File: src/rtl/id_ex_stage_if.sv
// Decode-to-EX bundle for the ID/EX stage: decode fields, later-stage forwarding
// sources, and the operands/controls the stage hands to the ALU and memory stage.
interface id_ex_stage_if #(
    parameter int width      = 32,
    parameter int reg_addr_w = 5
);
    // Handshake: valid_i qualifies every decode field in the same cycle. There is
    // no ready; the decode side must hold PC and IF/ID while hazard_o is high, and
    // the stage itself holds its contents while stall_i is high.
    logic                  flush_i;
    logic                  stall_i;
    logic                  valid_i;
    logic [3:0]            ALUCtrl_i;
    logic                  ALUSrc_i;
    logic                  RegWrite_i;
    logic                  MemRead_i;
    logic                  MemWrite_i;
    logic                  MemtoReg_i;
    logic [reg_addr_w-1:0] rs1_addr_i;
    logic [reg_addr_w-1:0] rs2_addr_i;
    logic [reg_addr_w-1:0] rd_addr_i;
    logic [width-1:0]      rs1_data_i;
    logic [width-1:0]      rs2_data_i;
    logic [width-1:0]      imm_i;
    logic                  exmem_RegWrite_i;
    logic                  memwb_RegWrite_i;
    logic [reg_addr_w-1:0] exmem_rd_i;
    logic [reg_addr_w-1:0] memwb_rd_i;
    logic [width-1:0]      exmem_data_i;
    logic [width-1:0]      memwb_data_i;

    logic                  hazard_o;
    logic                  valid_o;
    logic [3:0]            ALUCtrl_o;
    logic [width-1:0]      data1_o;
    logic [width-1:0]      data2_o;
    logic [width-1:0]      store_data_o;
    logic [reg_addr_w-1:0] rd_addr_o;
    logic                  RegWrite_o;
    logic                  MemRead_o;
    logic                  MemWrite_o;
    logic                  MemtoReg_o;

    modport master (
        output flush_i, stall_i, valid_i, ALUCtrl_i, ALUSrc_i,
               RegWrite_i, MemRead_i, MemWrite_i, MemtoReg_i,
               rs1_addr_i, rs2_addr_i, rd_addr_i, rs1_data_i, rs2_data_i, imm_i,
               exmem_RegWrite_i, memwb_RegWrite_i, exmem_rd_i, memwb_rd_i,
               exmem_data_i, memwb_data_i,
        input  hazard_o, valid_o, ALUCtrl_o, data1_o, data2_o, store_data_o,
               rd_addr_o, RegWrite_o, MemRead_o, MemWrite_o, MemtoReg_o
    );

    modport slave (
        input  flush_i, stall_i, valid_i, ALUCtrl_i, ALUSrc_i,
               RegWrite_i, MemRead_i, MemWrite_i, MemtoReg_i,
               rs1_addr_i, rs2_addr_i, rd_addr_i, rs1_data_i, rs2_data_i, imm_i,
               exmem_RegWrite_i, memwb_RegWrite_i, exmem_rd_i, memwb_rd_i,
               exmem_data_i, memwb_data_i,
        output hazard_o, valid_o, ALUCtrl_o, data1_o, data2_o, store_data_o,
               rd_addr_o, RegWrite_o, MemRead_o, MemWrite_o, MemtoReg_o
    );
endinterface

File: src/rtl/id_ex_stage.sv
// ID/EX pipeline register with EX-time operand forwarding and load-use bubble
// insertion, feeding the ALU operands and the downstream control bits.
module id_ex_stage #(
    parameter int width      = 32,
    parameter int reg_addr_w = 5
) (
    input logic         clk_i,
    input logic         rst_i,
    id_ex_stage_if.slave stage
);
    logic                  valid_q;
    logic [3:0]            alu_ctrl_q;
    logic                  alu_src_q;
    logic                  reg_write_q;
    logic                  mem_read_q;
    logic                  mem_write_q;
    logic                  memto_reg_q;
    logic [reg_addr_w-1:0] rs1_addr_q;
    logic [reg_addr_w-1:0] rs2_addr_q;
    logic [reg_addr_w-1:0] rd_addr_q;
    logic [width-1:0]      rs1_data_q;
    logic [width-1:0]      rs2_data_q;
    logic [width-1:0]      imm_q;

    logic                  hazard;
    logic                  bubble;
    logic [width-1:0]      rs1_fwd;
    logic [width-1:0]      rs2_fwd;

    // A load in the stage blocks any decode instruction naming its rd (x0 excluded).
    assign hazard = valid_q & mem_read_q & (rd_addr_q != '0) & stage.valid_i &
                    ((rd_addr_q == stage.rs1_addr_i) | (rd_addr_q == stage.rs2_addr_i));

    // Flush beats stall; stall beats the load-use bubble.
    assign bubble = stage.flush_i | (~stage.stall_i & hazard);

    always_ff @(posedge clk_i or posedge rst_i) begin
        if (rst_i) begin
            valid_q     <= 1'b0;
            alu_ctrl_q  <= '0;
            alu_src_q   <= 1'b0;
            reg_write_q <= 1'b0;
            mem_read_q  <= 1'b0;
            mem_write_q <= 1'b0;
            memto_reg_q <= 1'b0;
            rs1_addr_q  <= '0;
            rs2_addr_q  <= '0;
            rd_addr_q   <= '0;
            rs1_data_q  <= '0;
            rs2_data_q  <= '0;
            imm_q       <= '0;
        end else if (bubble) begin
            valid_q     <= 1'b0;
            reg_write_q <= 1'b0;
            mem_read_q  <= 1'b0;
            mem_write_q <= 1'b0;
            memto_reg_q <= 1'b0;
        end else if (!stage.stall_i) begin
            valid_q     <= stage.valid_i;
            alu_ctrl_q  <= stage.ALUCtrl_i;
            alu_src_q   <= stage.ALUSrc_i;
            reg_write_q <= stage.RegWrite_i;
            mem_read_q  <= stage.MemRead_i;
            mem_write_q <= stage.MemWrite_i;
            memto_reg_q <= stage.MemtoReg_i;
            rs1_addr_q  <= stage.rs1_addr_i;
            rs2_addr_q  <= stage.rs2_addr_i;
            rd_addr_q   <= stage.rd_addr_i;
            rs1_data_q  <= stage.rs1_data_i;
            rs2_data_q  <= stage.rs2_data_i;
            imm_q       <= stage.imm_i;
        end
    end

    // EX/MEM is the younger result, so it takes priority over MEM/WB.
    always_comb begin
        rs1_fwd = rs1_data_q;
        if (valid_q & stage.exmem_RegWrite_i & (stage.exmem_rd_i != '0) &
            (stage.exmem_rd_i == rs1_addr_q))
            rs1_fwd = stage.exmem_data_i;
        else if (valid_q & stage.memwb_RegWrite_i & (stage.memwb_rd_i != '0) &
                 (stage.memwb_rd_i == rs1_addr_q))
            rs1_fwd = stage.memwb_data_i;
    end

    always_comb begin
        rs2_fwd = rs2_data_q;
        if (valid_q & stage.exmem_RegWrite_i & (stage.exmem_rd_i != '0) &
            (stage.exmem_rd_i == rs2_addr_q))
            rs2_fwd = stage.exmem_data_i;
        else if (valid_q & stage.memwb_RegWrite_i & (stage.memwb_rd_i != '0) &
                 (stage.memwb_rd_i == rs2_addr_q))
            rs2_fwd = stage.memwb_data_i;
    end

    assign stage.hazard_o     = hazard;
    assign stage.valid_o      = valid_q;
    assign stage.ALUCtrl_o    = alu_ctrl_q;
    assign stage.data1_o      = rs1_fwd;
    assign stage.data2_o      = alu_src_q ? imm_q : rs2_fwd;
    assign stage.store_data_o = rs2_fwd;
    assign stage.rd_addr_o    = rd_addr_q;
    assign stage.RegWrite_o   = valid_q & reg_write_q;
    assign stage.MemRead_o    = valid_q & mem_read_q;
    assign stage.MemWrite_o   = valid_q & mem_write_q;
    assign stage.MemtoReg_o   = valid_q & memto_reg_q;
endmodule

File: src/flat_wrapper.sv
// flat-port wrapper written by rule: the top's interface ports become plain ports
module id_ex_stage_flat 
#(
    parameter int width      = 32,
    parameter int reg_addr_w = 5
)
  (clk_i, rst_i, stage_flush_i, stage_stall_i, stage_valid_i, stage_ALUCtrl_i, stage_ALUSrc_i, stage_RegWrite_i, stage_MemRead_i, stage_MemWrite_i, stage_MemtoReg_i, stage_rs1_addr_i, stage_rs2_addr_i, stage_rd_addr_i, stage_rs1_data_i, stage_rs2_data_i, stage_imm_i, stage_exmem_RegWrite_i, stage_memwb_RegWrite_i, stage_exmem_rd_i, stage_memwb_rd_i, stage_exmem_data_i, stage_memwb_data_i, stage_hazard_o, stage_valid_o, stage_ALUCtrl_o, stage_data1_o, stage_data2_o, stage_store_data_o, stage_rd_addr_o, stage_RegWrite_o, stage_MemRead_o, stage_MemWrite_o, stage_MemtoReg_o);
  id_ex_stage_if #(.width(width), .reg_addr_w(reg_addr_w)) stage_i ();
  input logic clk_i;
  input logic rst_i;
  input wire logic [$bits(stage_i.flush_i)-1:0] stage_flush_i;
  input wire logic [$bits(stage_i.stall_i)-1:0] stage_stall_i;
  input wire logic [$bits(stage_i.valid_i)-1:0] stage_valid_i;
  input wire logic [$bits(stage_i.ALUCtrl_i)-1:0] stage_ALUCtrl_i;
  input wire logic [$bits(stage_i.ALUSrc_i)-1:0] stage_ALUSrc_i;
  input wire logic [$bits(stage_i.RegWrite_i)-1:0] stage_RegWrite_i;
  input wire logic [$bits(stage_i.MemRead_i)-1:0] stage_MemRead_i;
  input wire logic [$bits(stage_i.MemWrite_i)-1:0] stage_MemWrite_i;
  input wire logic [$bits(stage_i.MemtoReg_i)-1:0] stage_MemtoReg_i;
  input wire logic [$bits(stage_i.rs1_addr_i)-1:0] stage_rs1_addr_i;
  input wire logic [$bits(stage_i.rs2_addr_i)-1:0] stage_rs2_addr_i;
  input wire logic [$bits(stage_i.rd_addr_i)-1:0] stage_rd_addr_i;
  input wire logic [$bits(stage_i.rs1_data_i)-1:0] stage_rs1_data_i;
  input wire logic [$bits(stage_i.rs2_data_i)-1:0] stage_rs2_data_i;
  input wire logic [$bits(stage_i.imm_i)-1:0] stage_imm_i;
  input wire logic [$bits(stage_i.exmem_RegWrite_i)-1:0] stage_exmem_RegWrite_i;
  input wire logic [$bits(stage_i.memwb_RegWrite_i)-1:0] stage_memwb_RegWrite_i;
  input wire logic [$bits(stage_i.exmem_rd_i)-1:0] stage_exmem_rd_i;
  input wire logic [$bits(stage_i.memwb_rd_i)-1:0] stage_memwb_rd_i;
  input wire logic [$bits(stage_i.exmem_data_i)-1:0] stage_exmem_data_i;
  input wire logic [$bits(stage_i.memwb_data_i)-1:0] stage_memwb_data_i;
  output wire logic [$bits(stage_i.hazard_o)-1:0] stage_hazard_o;
  output wire logic [$bits(stage_i.valid_o)-1:0] stage_valid_o;
  output wire logic [$bits(stage_i.ALUCtrl_o)-1:0] stage_ALUCtrl_o;
  output wire logic [$bits(stage_i.data1_o)-1:0] stage_data1_o;
  output wire logic [$bits(stage_i.data2_o)-1:0] stage_data2_o;
  output wire logic [$bits(stage_i.store_data_o)-1:0] stage_store_data_o;
  output wire logic [$bits(stage_i.rd_addr_o)-1:0] stage_rd_addr_o;
  output wire logic [$bits(stage_i.RegWrite_o)-1:0] stage_RegWrite_o;
  output wire logic [$bits(stage_i.MemRead_o)-1:0] stage_MemRead_o;
  output wire logic [$bits(stage_i.MemWrite_o)-1:0] stage_MemWrite_o;
  output wire logic [$bits(stage_i.MemtoReg_o)-1:0] stage_MemtoReg_o;
  assign stage_i.flush_i = stage_flush_i;
  assign stage_i.stall_i = stage_stall_i;
  assign stage_i.valid_i = stage_valid_i;
  assign stage_i.ALUCtrl_i = stage_ALUCtrl_i;
  assign stage_i.ALUSrc_i = stage_ALUSrc_i;
  assign stage_i.RegWrite_i = stage_RegWrite_i;
  assign stage_i.MemRead_i = stage_MemRead_i;
  assign stage_i.MemWrite_i = stage_MemWrite_i;
  assign stage_i.MemtoReg_i = stage_MemtoReg_i;
  assign stage_i.rs1_addr_i = stage_rs1_addr_i;
  assign stage_i.rs2_addr_i = stage_rs2_addr_i;
  assign stage_i.rd_addr_i = stage_rd_addr_i;
  assign stage_i.rs1_data_i = stage_rs1_data_i;
  assign stage_i.rs2_data_i = stage_rs2_data_i;
  assign stage_i.imm_i = stage_imm_i;
  assign stage_i.exmem_RegWrite_i = stage_exmem_RegWrite_i;
  assign stage_i.memwb_RegWrite_i = stage_memwb_RegWrite_i;
  assign stage_i.exmem_rd_i = stage_exmem_rd_i;
  assign stage_i.memwb_rd_i = stage_memwb_rd_i;
  assign stage_i.exmem_data_i = stage_exmem_data_i;
  assign stage_i.memwb_data_i = stage_memwb_data_i;
  assign stage_hazard_o = stage_i.hazard_o;
  assign stage_valid_o = stage_i.valid_o;
  assign stage_ALUCtrl_o = stage_i.ALUCtrl_o;
  assign stage_data1_o = stage_i.data1_o;
  assign stage_data2_o = stage_i.data2_o;
  assign stage_store_data_o = stage_i.store_data_o;
  assign stage_rd_addr_o = stage_i.rd_addr_o;
  assign stage_RegWrite_o = stage_i.RegWrite_o;
  assign stage_MemRead_o = stage_i.MemRead_o;
  assign stage_MemWrite_o = stage_i.MemWrite_o;
  assign stage_MemtoReg_o = stage_i.MemtoReg_o;
  id_ex_stage #(.width(width), .reg_addr_w(reg_addr_w)) u_core (.clk_i(clk_i), .rst_i(rst_i), .stage(stage_i));
endmodule
File: config.mk
export PLATFORM = asap7
export DESIGN_NAME = id_ex_stage_flat
export DESIGN_NICKNAME = d
export VERILOG_FILES = /design/src/rtl/id_ex_stage_if.sv /design/src/rtl/id_ex_stage.sv /design/src/flat_wrapper.sv
export SDC_FILE = /design/constraint.sdc
export NUM_CORES = 1
export LEC_CHECK = 0
export BUFFER_PORTS_ARGS = -buffer_cell BUFx2_ASAP7_75t_R
export CAP_MARGIN = 0
export CELL_PAD_IN_SITES_DETAIL_PLACEMENT = 2
export CELL_PAD_IN_SITES_GLOBAL_PLACEMENT = 2
export CORE_MARGIN = 3
export CORE_UTILIZATION = 33
export CORNER = WC
export CTS_BUF_LIST = BUFx4_ASAP7_75t_R
export DETAILED_ROUTE_END_ITERATION = 12
export PLACE_DENSITY_LB_ADDON = 0.1
export SKIP_LAST_GASP = 1
export SLEW_MARGIN = 20
export SYNTH_ARGS = -nofsm -noshare
export SYNTH_HDL_FRONTEND = slang
export SYNTH_SLANG_ARGS = --single-unit
File: constraint.sdc
# times in ps, capacitances in fF
create_clock -name clk_i -period 915 [get_ports clk_i]
set_input_delay 183 -clock clk_i [delete_from_list [all_inputs] [get_ports clk_i]]
set_output_delay 183 -clock clk_i [all_outputs]
set_load 1 [all_outputs]
[After elaboration in Yosys (flattened, before gate mapping)]
Index checks and enable logic that the tools add are counted.
Word-level totals
  register bits after elaboration: 121
  bits in latches: 0
  bits in writable memories: 0
  ROM bits: 0
  output and inout bits: 111
  word-level logic and storage cells: 59
  memories kept: 0
Cells by class
  add/sub/neg operators: 0
  $mul: 0
  div/mod/pow operators: 0
  $lt $le $gt $ge: 0
  eq/ne operators: 7
  shift-type cells: 0
  muxes and demuxes: 15
  bitwise logic cells: 20
  reductions and logical operators: 4
Operator list (count)
  32-bit 2-to-1 mux: 5
  5-bit equality test: 6
  1-bit AND: 16
  5-bit nonzero test: 3
  1-bit 2-to-1 mux: 10
  2-bit by 1-bit != test with 1-bit output (second input constant): 1
  1-bit inverter: 2
  1-bit bitwise OR: 2
  2-bit AND reduction: 1

[Logic depth before layout (Yosys ltp)]
Gate-level depths: netlist of run 1.
  word-level depth: 8
  gate-level depth with buffers: 9

[Least setup slack after synthesis of run 1]
Ideal clock, no wire load.
  path type: input port to output port
  from: input stage_exmem_rd_i[1]
  to: output stage_data1_o[10]
  data arrival time: 514.8 ps
  required time: 732.0 ps
  setup slack: 217.2 ps
  stages: 6
  buffers on the path: 2
  cell sequence: OR5x1 NAND3x2 BUFx2 NOR2x1 BUFx2 OA31x2
On the way
  longest elaborated chain between the ends: 4
  elaborated cells between the ends (all ways): 5
  classes of those cells: eq/ne: 1; mux: 1; bitwise: 2; reduce/logical: 1
Ends and longest elaborated chain
  start: declaration: line flat_wrapper.sv:28  | input wire logic [$bits(stage_i.exmem_rd_i)-1:0] stage_exmem_rd_i;
  5-bit nonzero test: line id_ex_stage.sv:78  | if (valid_q & stage.exmem_RegWrite_i & (stage.exmem_rd_i != '0) &
  1-bit AND: line id_ex_stage.sv:78
  1-bit AND (*): line id_ex_stage.sv:78
  32-bit 2-to-1 mux (*): line id_ex_stage.sv:78
  end: declaration: line flat_wrapper.sv:35  | output wire logic [$bits(stage_i.data1_o)-1:0] stage_data1_o;
Mark *: on every way between the ends. The rest lies on a longest branch, timed or not.

[Worst setup path after layout of run 1]
  from: register u_core.rs1_addr_q[2]
  to: output stage_data1_o[26]
On the way
  longest elaborated chain between the ends: 4
  elaborated cells between the ends (all ways): 6
  classes of those cells: eq/ne: 2; mux: 2; bitwise: 2
Ends and longest elaborated chain
  start: declaration: line id_ex_stage.sv:18  | logic [reg_addr_w-1:0] rs1_addr_q;
  start signal: assignment: line id_ex_stage.sv:66  | rs1_addr_q <= stage.rs1_addr_i;
  5-bit equality test: line id_ex_stage.sv:82  | (stage.memwb_rd_i == rs1_addr_q))
  1-bit AND: line id_ex_stage.sv:81  | else if (valid_q & stage.memwb_RegWrite_i & (stage.memwb_rd_i != '0) &
  32-bit 2-to-1 mux: line id_ex_stage.sv:81
  32-bit 2-to-1 mux (*): line id_ex_stage.sv:78
Marked as above.

==> results of run 1 <==
sequential cells by signal, indices dropped and copies added, names as in the netlist:
| register | count |
|---|---|
| u_core.alu_src_q | 1 |
| u_core.imm_q | 32 |
| u_core.mem_read_q | 1 |
| u_core.mem_write_q | 1 |
| u_core.memto_reg_q | 1 |
| u_core.reg_write_q | 1 |
| u_core.rs1_addr_q | 5 |
| u_core.rs1_data_q | 32 |
| u_core.rs2_addr_q | 5 |
| u_core.rs2_data_q | 32 |
| u_core.stage.ALUCtrl_o | 4 |
| u_core.stage.rd_addr_o | 5 |
| u_core.stage.valid_o | 1 |
routing by layer:
metal | vias to the layer above | GRT usage
M1 | 3911 | -
M2 | 6008 | 0.177
M3 | 595 | 0.157
M4 | 210 | 0.0585
M5 | 10 | 0.0570
M6 | 0 | 0
M7 | - | 0
metrics by stage:
| stage | cells | util | area, um^2 | total power (uW) | hold WS (ps) |
|---|---|---|---|---|---|
| after CTS | 1510 | 0.418 | 156 | 371 | 83.8 |
| after detailed placement | 1478 | 0.410 | 153 | 286 | 84.2 |
| after global placement | 1476 | 0.409 | 153 | 285 | 82.8 |
| after floorplan | 1090 | - | 131 | 239 | 79.7 |
| final | 1512 | 0.419 | 157 | 367 | 83.6 |
| after global routing | 1512 | 0.419 | 157 | 384 | 85.0 |
power by group through the flow:
stage	clock network (uW)	logic (uW)	registers [uW]
3_5_place_dp	0	144	142
2_1_floorplan	0	98.4	140
4_1_cts	87.3	145	140
6_report	85.0	143	139
3_3_place_gp	0	143	142
5_1_grt	91.3	152	140
layout make-up:
| class | count | area share |
|---|---|---|
| multi-input combinational | 596 | 0.419 |
| sequential | 121 | 0.293 |
| timing repair buffer | 337 | 0.163 |
| inverter | 163 | 0.0460 |
| tie | 121 | 0.0338 |
| tap | 142 | 0.0264 |
| clock buffer | 17 | 0.0111 |
| clock inverter | 15 | 0.00800 |
cells by family (layout without fill, tap and decap cells):
logic type | count (synthesis) | after routing | synth area share
buffers and inverters | 252 | 532 | 0.113
and+or+nand+nor | 167 | 167 | 0.121
other | 1 | 121 | 0.000348
AOI/OAI and AO/OA | 399 | 399 | 0.363
DFF | 121 | 121 | 0.365
xor gates and xnor gates | 30 | 30 | 0.0383
cell usage in the layout (no fill, tap or decap), types with 17 or more instances in the layout:
cell           n
AND2x2        32
TIEHIx1      121
OAI22x1       21
OR3x1         43
NOR2x1        62
OA31x2        43
XNOR2x2       20
INVx1        160
BUFx4         17
OA211x2       21
OA21x2       107
DFFASRHQNx1  121
AOI21x1       32
AO21x1       160
BUFx2        321
critical path, stage by stage (launching register included):
cell and delay (ps):
DFFASRHQNx1 120, XOR2x2 62, AND5x1 59, AND4x1 55
BUFx6f 75, AND2x2 64, OA31x2 38, BUFx2 33
worst paths after layout:
check / startpoint / endpoint / slack, ps / depth (start not counted)
max: u_core.rs1_addr_q[2]$_DFFE_PP0P_ / stage_data1_o[26] / 76 / 7
min: u_core.stage.ALUCtrl_o[2]$_DFFE_PP0P_ / u_core.stage.ALUCtrl_o[2]$_DFFE_PP0P_ / 84 / 1
max reg2reg: u_core.stage.rd_addr_o[1]$_DFFE_PP0P_ / u_core.rs1_data_q[21]$_DFFE_PP0P_ / 238 / 8
min reg2reg: u_core.stage.ALUCtrl_o[2]$_DFFE_PP0P_ / u_core.stage.ALUCtrl_o[2]$_DFFE_PP0P_ / 84 / 1
max in group asynchronous: rst_i / u_core.rs1_data_q[14]$_DFFE_PP0P_ / 590 / 3
min in group asynchronous: rst_i / u_core.imm_q[23]$_DFFE_PP0P_ / 95 / 2
==> impl_metrics.yaml, run 1 <==
status:
  status: "complete, no violations"
final_layout:
  regArea_um2: 45.9
  insertedDiodeCount: 0
  drive_gt1_frac: 0.446
  fillers: 2512
  multiInputGateArea_um2: 65.6
  area_growth_pct: 24.6
  nets: 1558
clock_tree:
  cts-root-buf: "BUFx4"
  numCtsBuffers: 17
  cts_setup_buffers: 0
  clk_latency_ps: 114
  cts_hold_buf: 0
  cts_resized: 0
  clock_path_buffers: 2
  cts_tree: "built"
  h-tree-depth: 4
  clk_pin_slew_ps: 36
  clkSinkCount: 121
placement:
  port_buffers: 311
  hpwl_mm: 3.88
  gp_congestion: 0.568
  dp_slack_ps: 112
sta:
  hold_viol: 0
  worst_pin_slew_ps: 250
  grt_setup_unrepaired: "no"
  post-route-min-period_ps: 839
  slew_viol_final: 0
  max-slew-margin-rel: 0.217
  clock_skew_ps: 7.97
  max_freq_mhz: 1190
  fin_tns_setup_ps: 0
  worst_slack_ps: 76.2
  final-setup-viol-count: 0
  fin_crit_sh: 0.917
yosys:
  synth-seq-cells: 121
  synth.cell_area_um2: 126
  ys_dominant_reg_cell: "DFFASRHQNx1"
  synth_top_area_frac: 0.365
  synth_warnings: 1
  synth_area_leaders: "DFFASRHQNx1, AO21x1, OA21x2"
  yosysUniqueCellTypes: 31
  yosys.area.top_type: "DFFASRHQNx1"
  seq_area_frac_synth: 0.365
  synth_commonest_cells: "INVx1, AO21x1, DFFASRHQNx1"
  yosys.cell_count.top_type: "INVx1"
  avgSynthCellArea_um2: 0.130
  synth_cells: 970
  ys_async_sr_fraction: 1.00
power:
  p_int_uw: 237
  pwr-share-seq: 0.379
  power_frac_clock: 0.231
  p_sw_frac: 0.351
  static-leakage-power_uw: 1.48
  peakVddDrop_mv: 0.801
  powerDensity_nw_per_um2: 2340
  power.share.combinational: 0.389
  p_switching_uw: 129
route:
  detail_route.wl_per_cell_um: 3.31
  wl_m4_um: 685
  vias_per_cell: 7.10
  drt_iter0_drc: 153
  drt-m2-wl_mm: 1.77
  first_pass_iters: 4
  ant_nets: 0
  finalWirelength_mm: 5.01
  top_layer_used: "M6"
  vias: 10734
  route.detailed.drc: 0
  wl_m3_mm: 2.04
floorplanning:
  die_area_um2: 651
  num_rows: 71
  coreArea_um2: 374
  die_w_um: 25.5
  die_h_um: 25.5
  initial_core_util: 0.337
  pin_count: 312
grt:
  grt.total_usage: 0.0904
  grt_pass1_wl_mm: 7.05
  grt_pass1_vias: 10667
  grt_max_degree: 96
  grt-ovfl-total: 0
flow_run:
  drv_cap: 0
critical_path:
  cp_max_fo: 64
  cp-start-kind: "register"
  worstPathArrival_ps: 656
  required_ps: 732
  path_class: "reg -> out"
  critPathCaptureType: "output pin"
hold_path:
  hp-class: "reg -> reg"
Note: power is estimated with default switching activity, not from simulation.
==> run 2, diff against run 1 <==
--- a/config.mk
+++ b/config.mk
@@ -9,6 +9,7 @@
 export CAP_MARGIN = 0
 export CELL_PAD_IN_SITES_DETAIL_PLACEMENT = 2
 export CELL_PAD_IN_SITES_GLOBAL_PLACEMENT = 2
+export CORE_ASPECT_RATIO = 0.75
 export CORE_MARGIN = 3
 export CORE_UTILIZATION = 33
 export CORNER = WC
==> run 2 against run 1 <==
Highest routed layer is now M5; clock skew is 1.3 ps higher; clock-buffer cell count up 2; global-route usage is essentially flat; critical endpoint is now stage_data2_o[9].
==> impl_metrics.yaml, run 2 (same netlist as run 1, synthesis figures left out) <==
final_layout:
  largestRegisters: "u_core.imm_q (32), u_core.rs1_data_q (32), u_core.rs2_data_q (32)"
  fin_util: 0.421
  final_common_cell: "BUFx2"
  multiInputGateArea_um2: 65.7
  mostFrequentLayoutCells: "BUFx2, INVx1, AO21x1"
  insertedDiodeCount: 0
  regArea_um2: 45.9
  nets: 1557
  fillers: 2471
  area_growth_pct: 24.0
  drive_gt1_frac: 0.446
power:
  powerDensity_nw_per_um2: 2350
  p_sw_frac: 0.349
  p_int_uw: 238
  power_frac_clock: 0.231
  p_switching_uw: 128
  power.share.combinational: 0.389
  peakVddDrop_mv: 0.711
  static-leakage-power_uw: 1.48
  pwr-share-seq: 0.380
clock_tree:
  cts_hold_buf: 0
  h-tree-depth: 4
  cts_resized: 0
  clk_latency_ps: 115
  cts_tree: "built"
  clk_pin_slew_ps: 38
  cts-root-buf: "BUFx4"
  numCtsBuffers: 17
  clkSinkCount: 121
  clock_path_buffers: 2
  cts_setup_buffers: 0
critical_path:
  path_class: "reg -> out"
  worstPathArrival_ps: 682
  critPathCaptureType: "output pin"
  cp_max_fo: 21
  r2r_slack_ps: 270
  r2r-end: "u_core.rs1_data_q[24]$_DFFE_PP0P_"
  r2r_cells: 6
  required_ps: 732
  cp-start-kind: "register"
  r2r-start: "u_core.stage.rd_addr_o[0]$_DFFE_PP0P_"
route:
  finalWirelength_mm: 5.07
  route.detailed.drc: 0
  vias_per_cell: 7.38
  ant_nets: 0
  detail_route.wl_per_cell_um: 3.40
  drt_iter0_drc: 157
  first_pass_iters: 4
  vias: 11008
grt:
  grt.total_usage: 0.0905
  grt_pass1_wl_mm: 7.11
  grt_pass1_vias: 10370
  grt_max_degree: 98
  grt-ovfl-total: 0
placement:
  dp_slack_ps: 59.3
  port_buffers: 311
  hpwl_mm: 3.91
  gp_congestion: 0.558
hold_path:
  hold_path_end: "u_core.stage.ALUCtrl_o[2]$_DFFE_PP0P_"
  hold_start: "u_core.stage.ALUCtrl_o[2]$_DFFE_PP0P_"
  hp-class: "reg -> reg"
  hold_depth: 1
sta:
  max-slew-margin-rel: 0.287
  clock_skew_ps: 9.30
  worst_pin_slew_ps: 228
  post-route-min-period_ps: 865
  fin_crit_sh: 0.945
  hold_viol: 0
  max_freq_mhz: 1160
  final-setup-viol-count: 0
  slew_viol_final: 0
  grt_setup_unrepaired: "no"
  worst_slack_ps: 50.1
  fin_tns_setup_ps: 0
flow_run:
  drv_cap: 0
floorplanning:
  coreArea_um2: 371
  initial_core_util: 0.339
  die_w_um: 28.5
  die_area_um2: 654
  die_h_um: 22.9
  pin_count: 312
  num_rows: 61
status:
  status: "complete, no violations"
run 2: worst max-delay path, cell delays in order, from the launching register on:
cell,delay (ps)
DFFASRHQNx1,111
XNOR2x2,66
OR5x1,91
BUFx2,63
OR2x4,86
OA211x2,78
OAI22x1,24
BUFx2,41
run 2: power by group through the flow:
stage	logic, uW	clock network (uW)	registers (uW)
2_1_floorplan	98.4	0	140
3_3_place_gp	143	0	142
3_5_place_dp	144	0	142
4_1_cts	145	86.3	140
5_1_grt	152	90.6	141
6_report	143	84.8	139
run 2: metrics by stage:
stage | hold WS, ps | power, uW | area [um^2] | instances
6_report | 83.2 | 367 | 156 | 1491
4_1_cts | 83.6 | 371 | 155 | 1489
3_3_place_gp | 82.9 | 285 | 152 | 1457
3_5_place_dp | 83.7 | 287 | 152 | 1457
5_1_grt | 79.4 | 383 | 156 | 1491
2_1_floorplan | 79.7 | 239 | 131 | 1090
run 2: area by class of cell:
class,count,share of cell area
clock buffer,19,0.0124
clock inverter,13,0.00626
inverter,163,0.0462
multi-input combinational,596,0.421
sequential,121,0.294
tap,122,0.0228
tie,121,0.0339
timing repair buffer,336,0.163
run 2: worst max path at each step:
stage	startpoint	to	slack, ps	depth (start not counted)
after floorplan	rst_i	u_core.alu_src_q$_DFFE_PP0P_	159	1
after global placement	stage_exmem_rd_i[0]	stage_data2_o[5]	63	8
after detailed placement	stage_exmem_rd_i[0]	stage_data2_o[9]	59	8
after CTS	u_core.rs2_addr_q[3]$_DFFE_PP0P_	stage_data2_o[28]	18	7
after global routing	u_core.rs2_addr_q[3]$_DFFE_PP0P_	stage_data2_o[9]	12	7
final	u_core.rs2_addr_q[3]$_DFFE_PP0P_	stage_data2_o[9]	50	7
run 2: routing by layer:
metal / up-vias / wire (um) / track usage
M1: 3908 / - / -
M2: 6208 / 1890 / 0.186
M3: 660 / 2060 / 0.155
M4: 232 / 602 / 0.0531
M5: 0 / 516 / 0.0564
M6: 0 / 0 / 0
M7: - / 0 / 0
==> run 3, diff against run 2 <==
--- a/config.mk
+++ b/config.mk
@@ -10,7 +10,7 @@
 export CELL_PAD_IN_SITES_DETAIL_PLACEMENT = 2
 export CELL_PAD_IN_SITES_GLOBAL_PLACEMENT = 2
 export CORE_ASPECT_RATIO = 0.75
-export CORE_MARGIN = 3
+export CORE_MARGIN = 1
 export CORE_UTILIZATION = 33
 export CORNER = WC
 export CTS_BUF_LIST = BUFx4_ASAP7_75t_R
==> run 3 against run 2 <==
Clock power down 7.4%; die area down 29%; flip-flop and latch count unchanged; critical endpoint is now stage_data2_o[27].
==> impl_metrics.yaml, run 3 (same netlist as run 1, synthesis figures left out) <==
grt:
  grt_pass1_wl_mm: 6.37
  grt_pass1_vias: 10509
  grt-ovfl-total: 0
  grt_max_degree: 92
  grt.total_usage: 0.113
route:
  detail_route.wl_per_cell_um: 2.92
  first_pass_iters: 3
  ant_nets: 0
  finalWirelength_mm: 4.36
  route.detailed.drc: 0
  vias: 10863
  drt_iter0_drc: 177
  vias_per_cell: 7.29
clock_tree:
  cts-root-buf: "BUFx4"
  cts_tree: "built"
  numCtsBuffers: 17
  cts_setup_buffers: 0
  cts_resized: 0
  h-tree-depth: 4
  clock_path_buffers: 2
  clk_pin_slew_ps: 36
  clkSinkCount: 121
  cts_hold_buf: 0
  clk_latency_ps: 113
sta:
  fin_crit_sh: 0.919
  post-route-min-period_ps: 841
  final-setup-viol-count: 0
  worst_pin_slew_ps: 237
  hold_viol: 0
  worst_slack_ps: 73.9
  grt_setup_unrepaired: "no"
  fin_tns_setup_ps: 0
  clock_skew_ps: 9.18
  slew_viol_final: 0
  max-slew-margin-rel: 0.259
  max_freq_mhz: 1190
placement:
  dp_slack_ps: 112
  port_buffers: 311
  hpwl_mm: 3.23
  gp_congestion: 0.564
  place_area_um2: 153
  placed_cells: 1460
floorplanning:
  initial_core_util: 0.334
  num_rows: 62
  die_h_um: 18.9
  pin_count: 312
  die_w_um: 24.5
  coreArea_um2: 376
  die_area_um2: 464
final_layout:
  insertedDiodeCount: 0
  final_cells: 1491
  area_growth_pct: 23.9
  largestRegisters: "u_core.imm_q (32), u_core.rs1_data_q (32), u_core.rs2_data_q (32)"
  mostFrequentLayoutCells: "BUFx2, INVx1, AO21x1"
  fin_area_um2: 156
  nets: 1558
  final_common_cell: "BUFx2"
  drive_gt1_frac: 0.445
critical_path:
  cp-start-kind: "register"
  required_ps: 732
  critPathCaptureType: "output pin"
  cp_max_fo: 22
  worstPathArrival_ps: 658
  path_class: "reg -> out"
hold_path:
  hp-class: "reg -> reg"
power:
  static-leakage-power_uw: 1.48
  finalPower_uw: 359
  peakVddDrop_mv: 0.545
  powerDensity_nw_per_um2: 2310
status:
  status: "complete, no violations"
flow_run:
  drv_cap: 0
-- run 3: layout make-up --
cell class                      instances  area (um^2)
Clock inverter                         11        0.729
Fill cell                            2527          220
Multi-Input combinational cell        596         65.6
Tap cell                              124         3.62
Timing Repair Buffer                  337         25.7
Sequential cell                       121         45.9
Tie cell                              121         5.29
Clock buffer                           18         1.84
Inverter                              163         7.20
-- run 3: path summary, 6_finish.rpt --
check / from / end / slack, ps / cells after the start
worst max-delay path: u_core.stage.valid_o$_DFFE_PP0P_ / stage_data2_o[27] / 74 / 7
worst min register to register: u_core.stage.ALUCtrl_o[2]$_DFFE_PP0P_ / u_core.stage.ALUCtrl_o[2]$_DFFE_PP0P_ / 84 / 1
worst min-delay path: u_core.stage.ALUCtrl_o[2]$_DFFE_PP0P_ / u_core.stage.ALUCtrl_o[2]$_DFFE_PP0P_ / 84 / 1
worst max register to register: u_core.stage.rd_addr_o[1]$_DFFE_PP0P_ / u_core.rs1_addr_q[3]$_DFFE_PP0P_ / 295 / 6
max in group asynchronous: rst_i / u_core.imm_q[3]$_DFFE_PP0P_ / 612 / 3
min in group asynchronous: rst_i / u_core.imm_q[25]$_DFFE_PP0P_ / 98 / 2
-- run 3: worst max-delay path, stage by stage (launching register included) --
cell and delay (ps):
DFFASRHQNx1 139, INVx2 56, AND4x1 76, BUFx2 93
AND3x1 65, OA31x2 47, AO21x1 31, BUFx2 29
-- run 3: routing by layer --
layer / wire, um / part of all wire / GRT usage / vias to the layer above
M7: 0 / 0 / 0 / -
M2: 1790 / 0.41 / 0.258 / 6055
M6: 0 / 0 / 0 / 0
M1: - / - / - / 3907
M3: 1890 / 0.43 / 0.205 / 652
M5: 276 / 0.063 / 0.0459 / 6
M4: 406 / 0.093 / 0.0469 / 243
-- run 3: metrics by stage --
stage           util  hold WS (ps)
2_1_floorplan      -          79.7
5_1_grt        0.415          85.8
3_3_place_gp   0.406          83.7
3_5_place_dp   0.406          84.4
4_1_cts        0.413          84.1
6_report       0.415          83.8
-- run 3: report_power, final --
part	switching, uW	internal (uW)
clock network	47.9	30.5
logic	61.5	78.8
registers	13.4	126
total	123	235
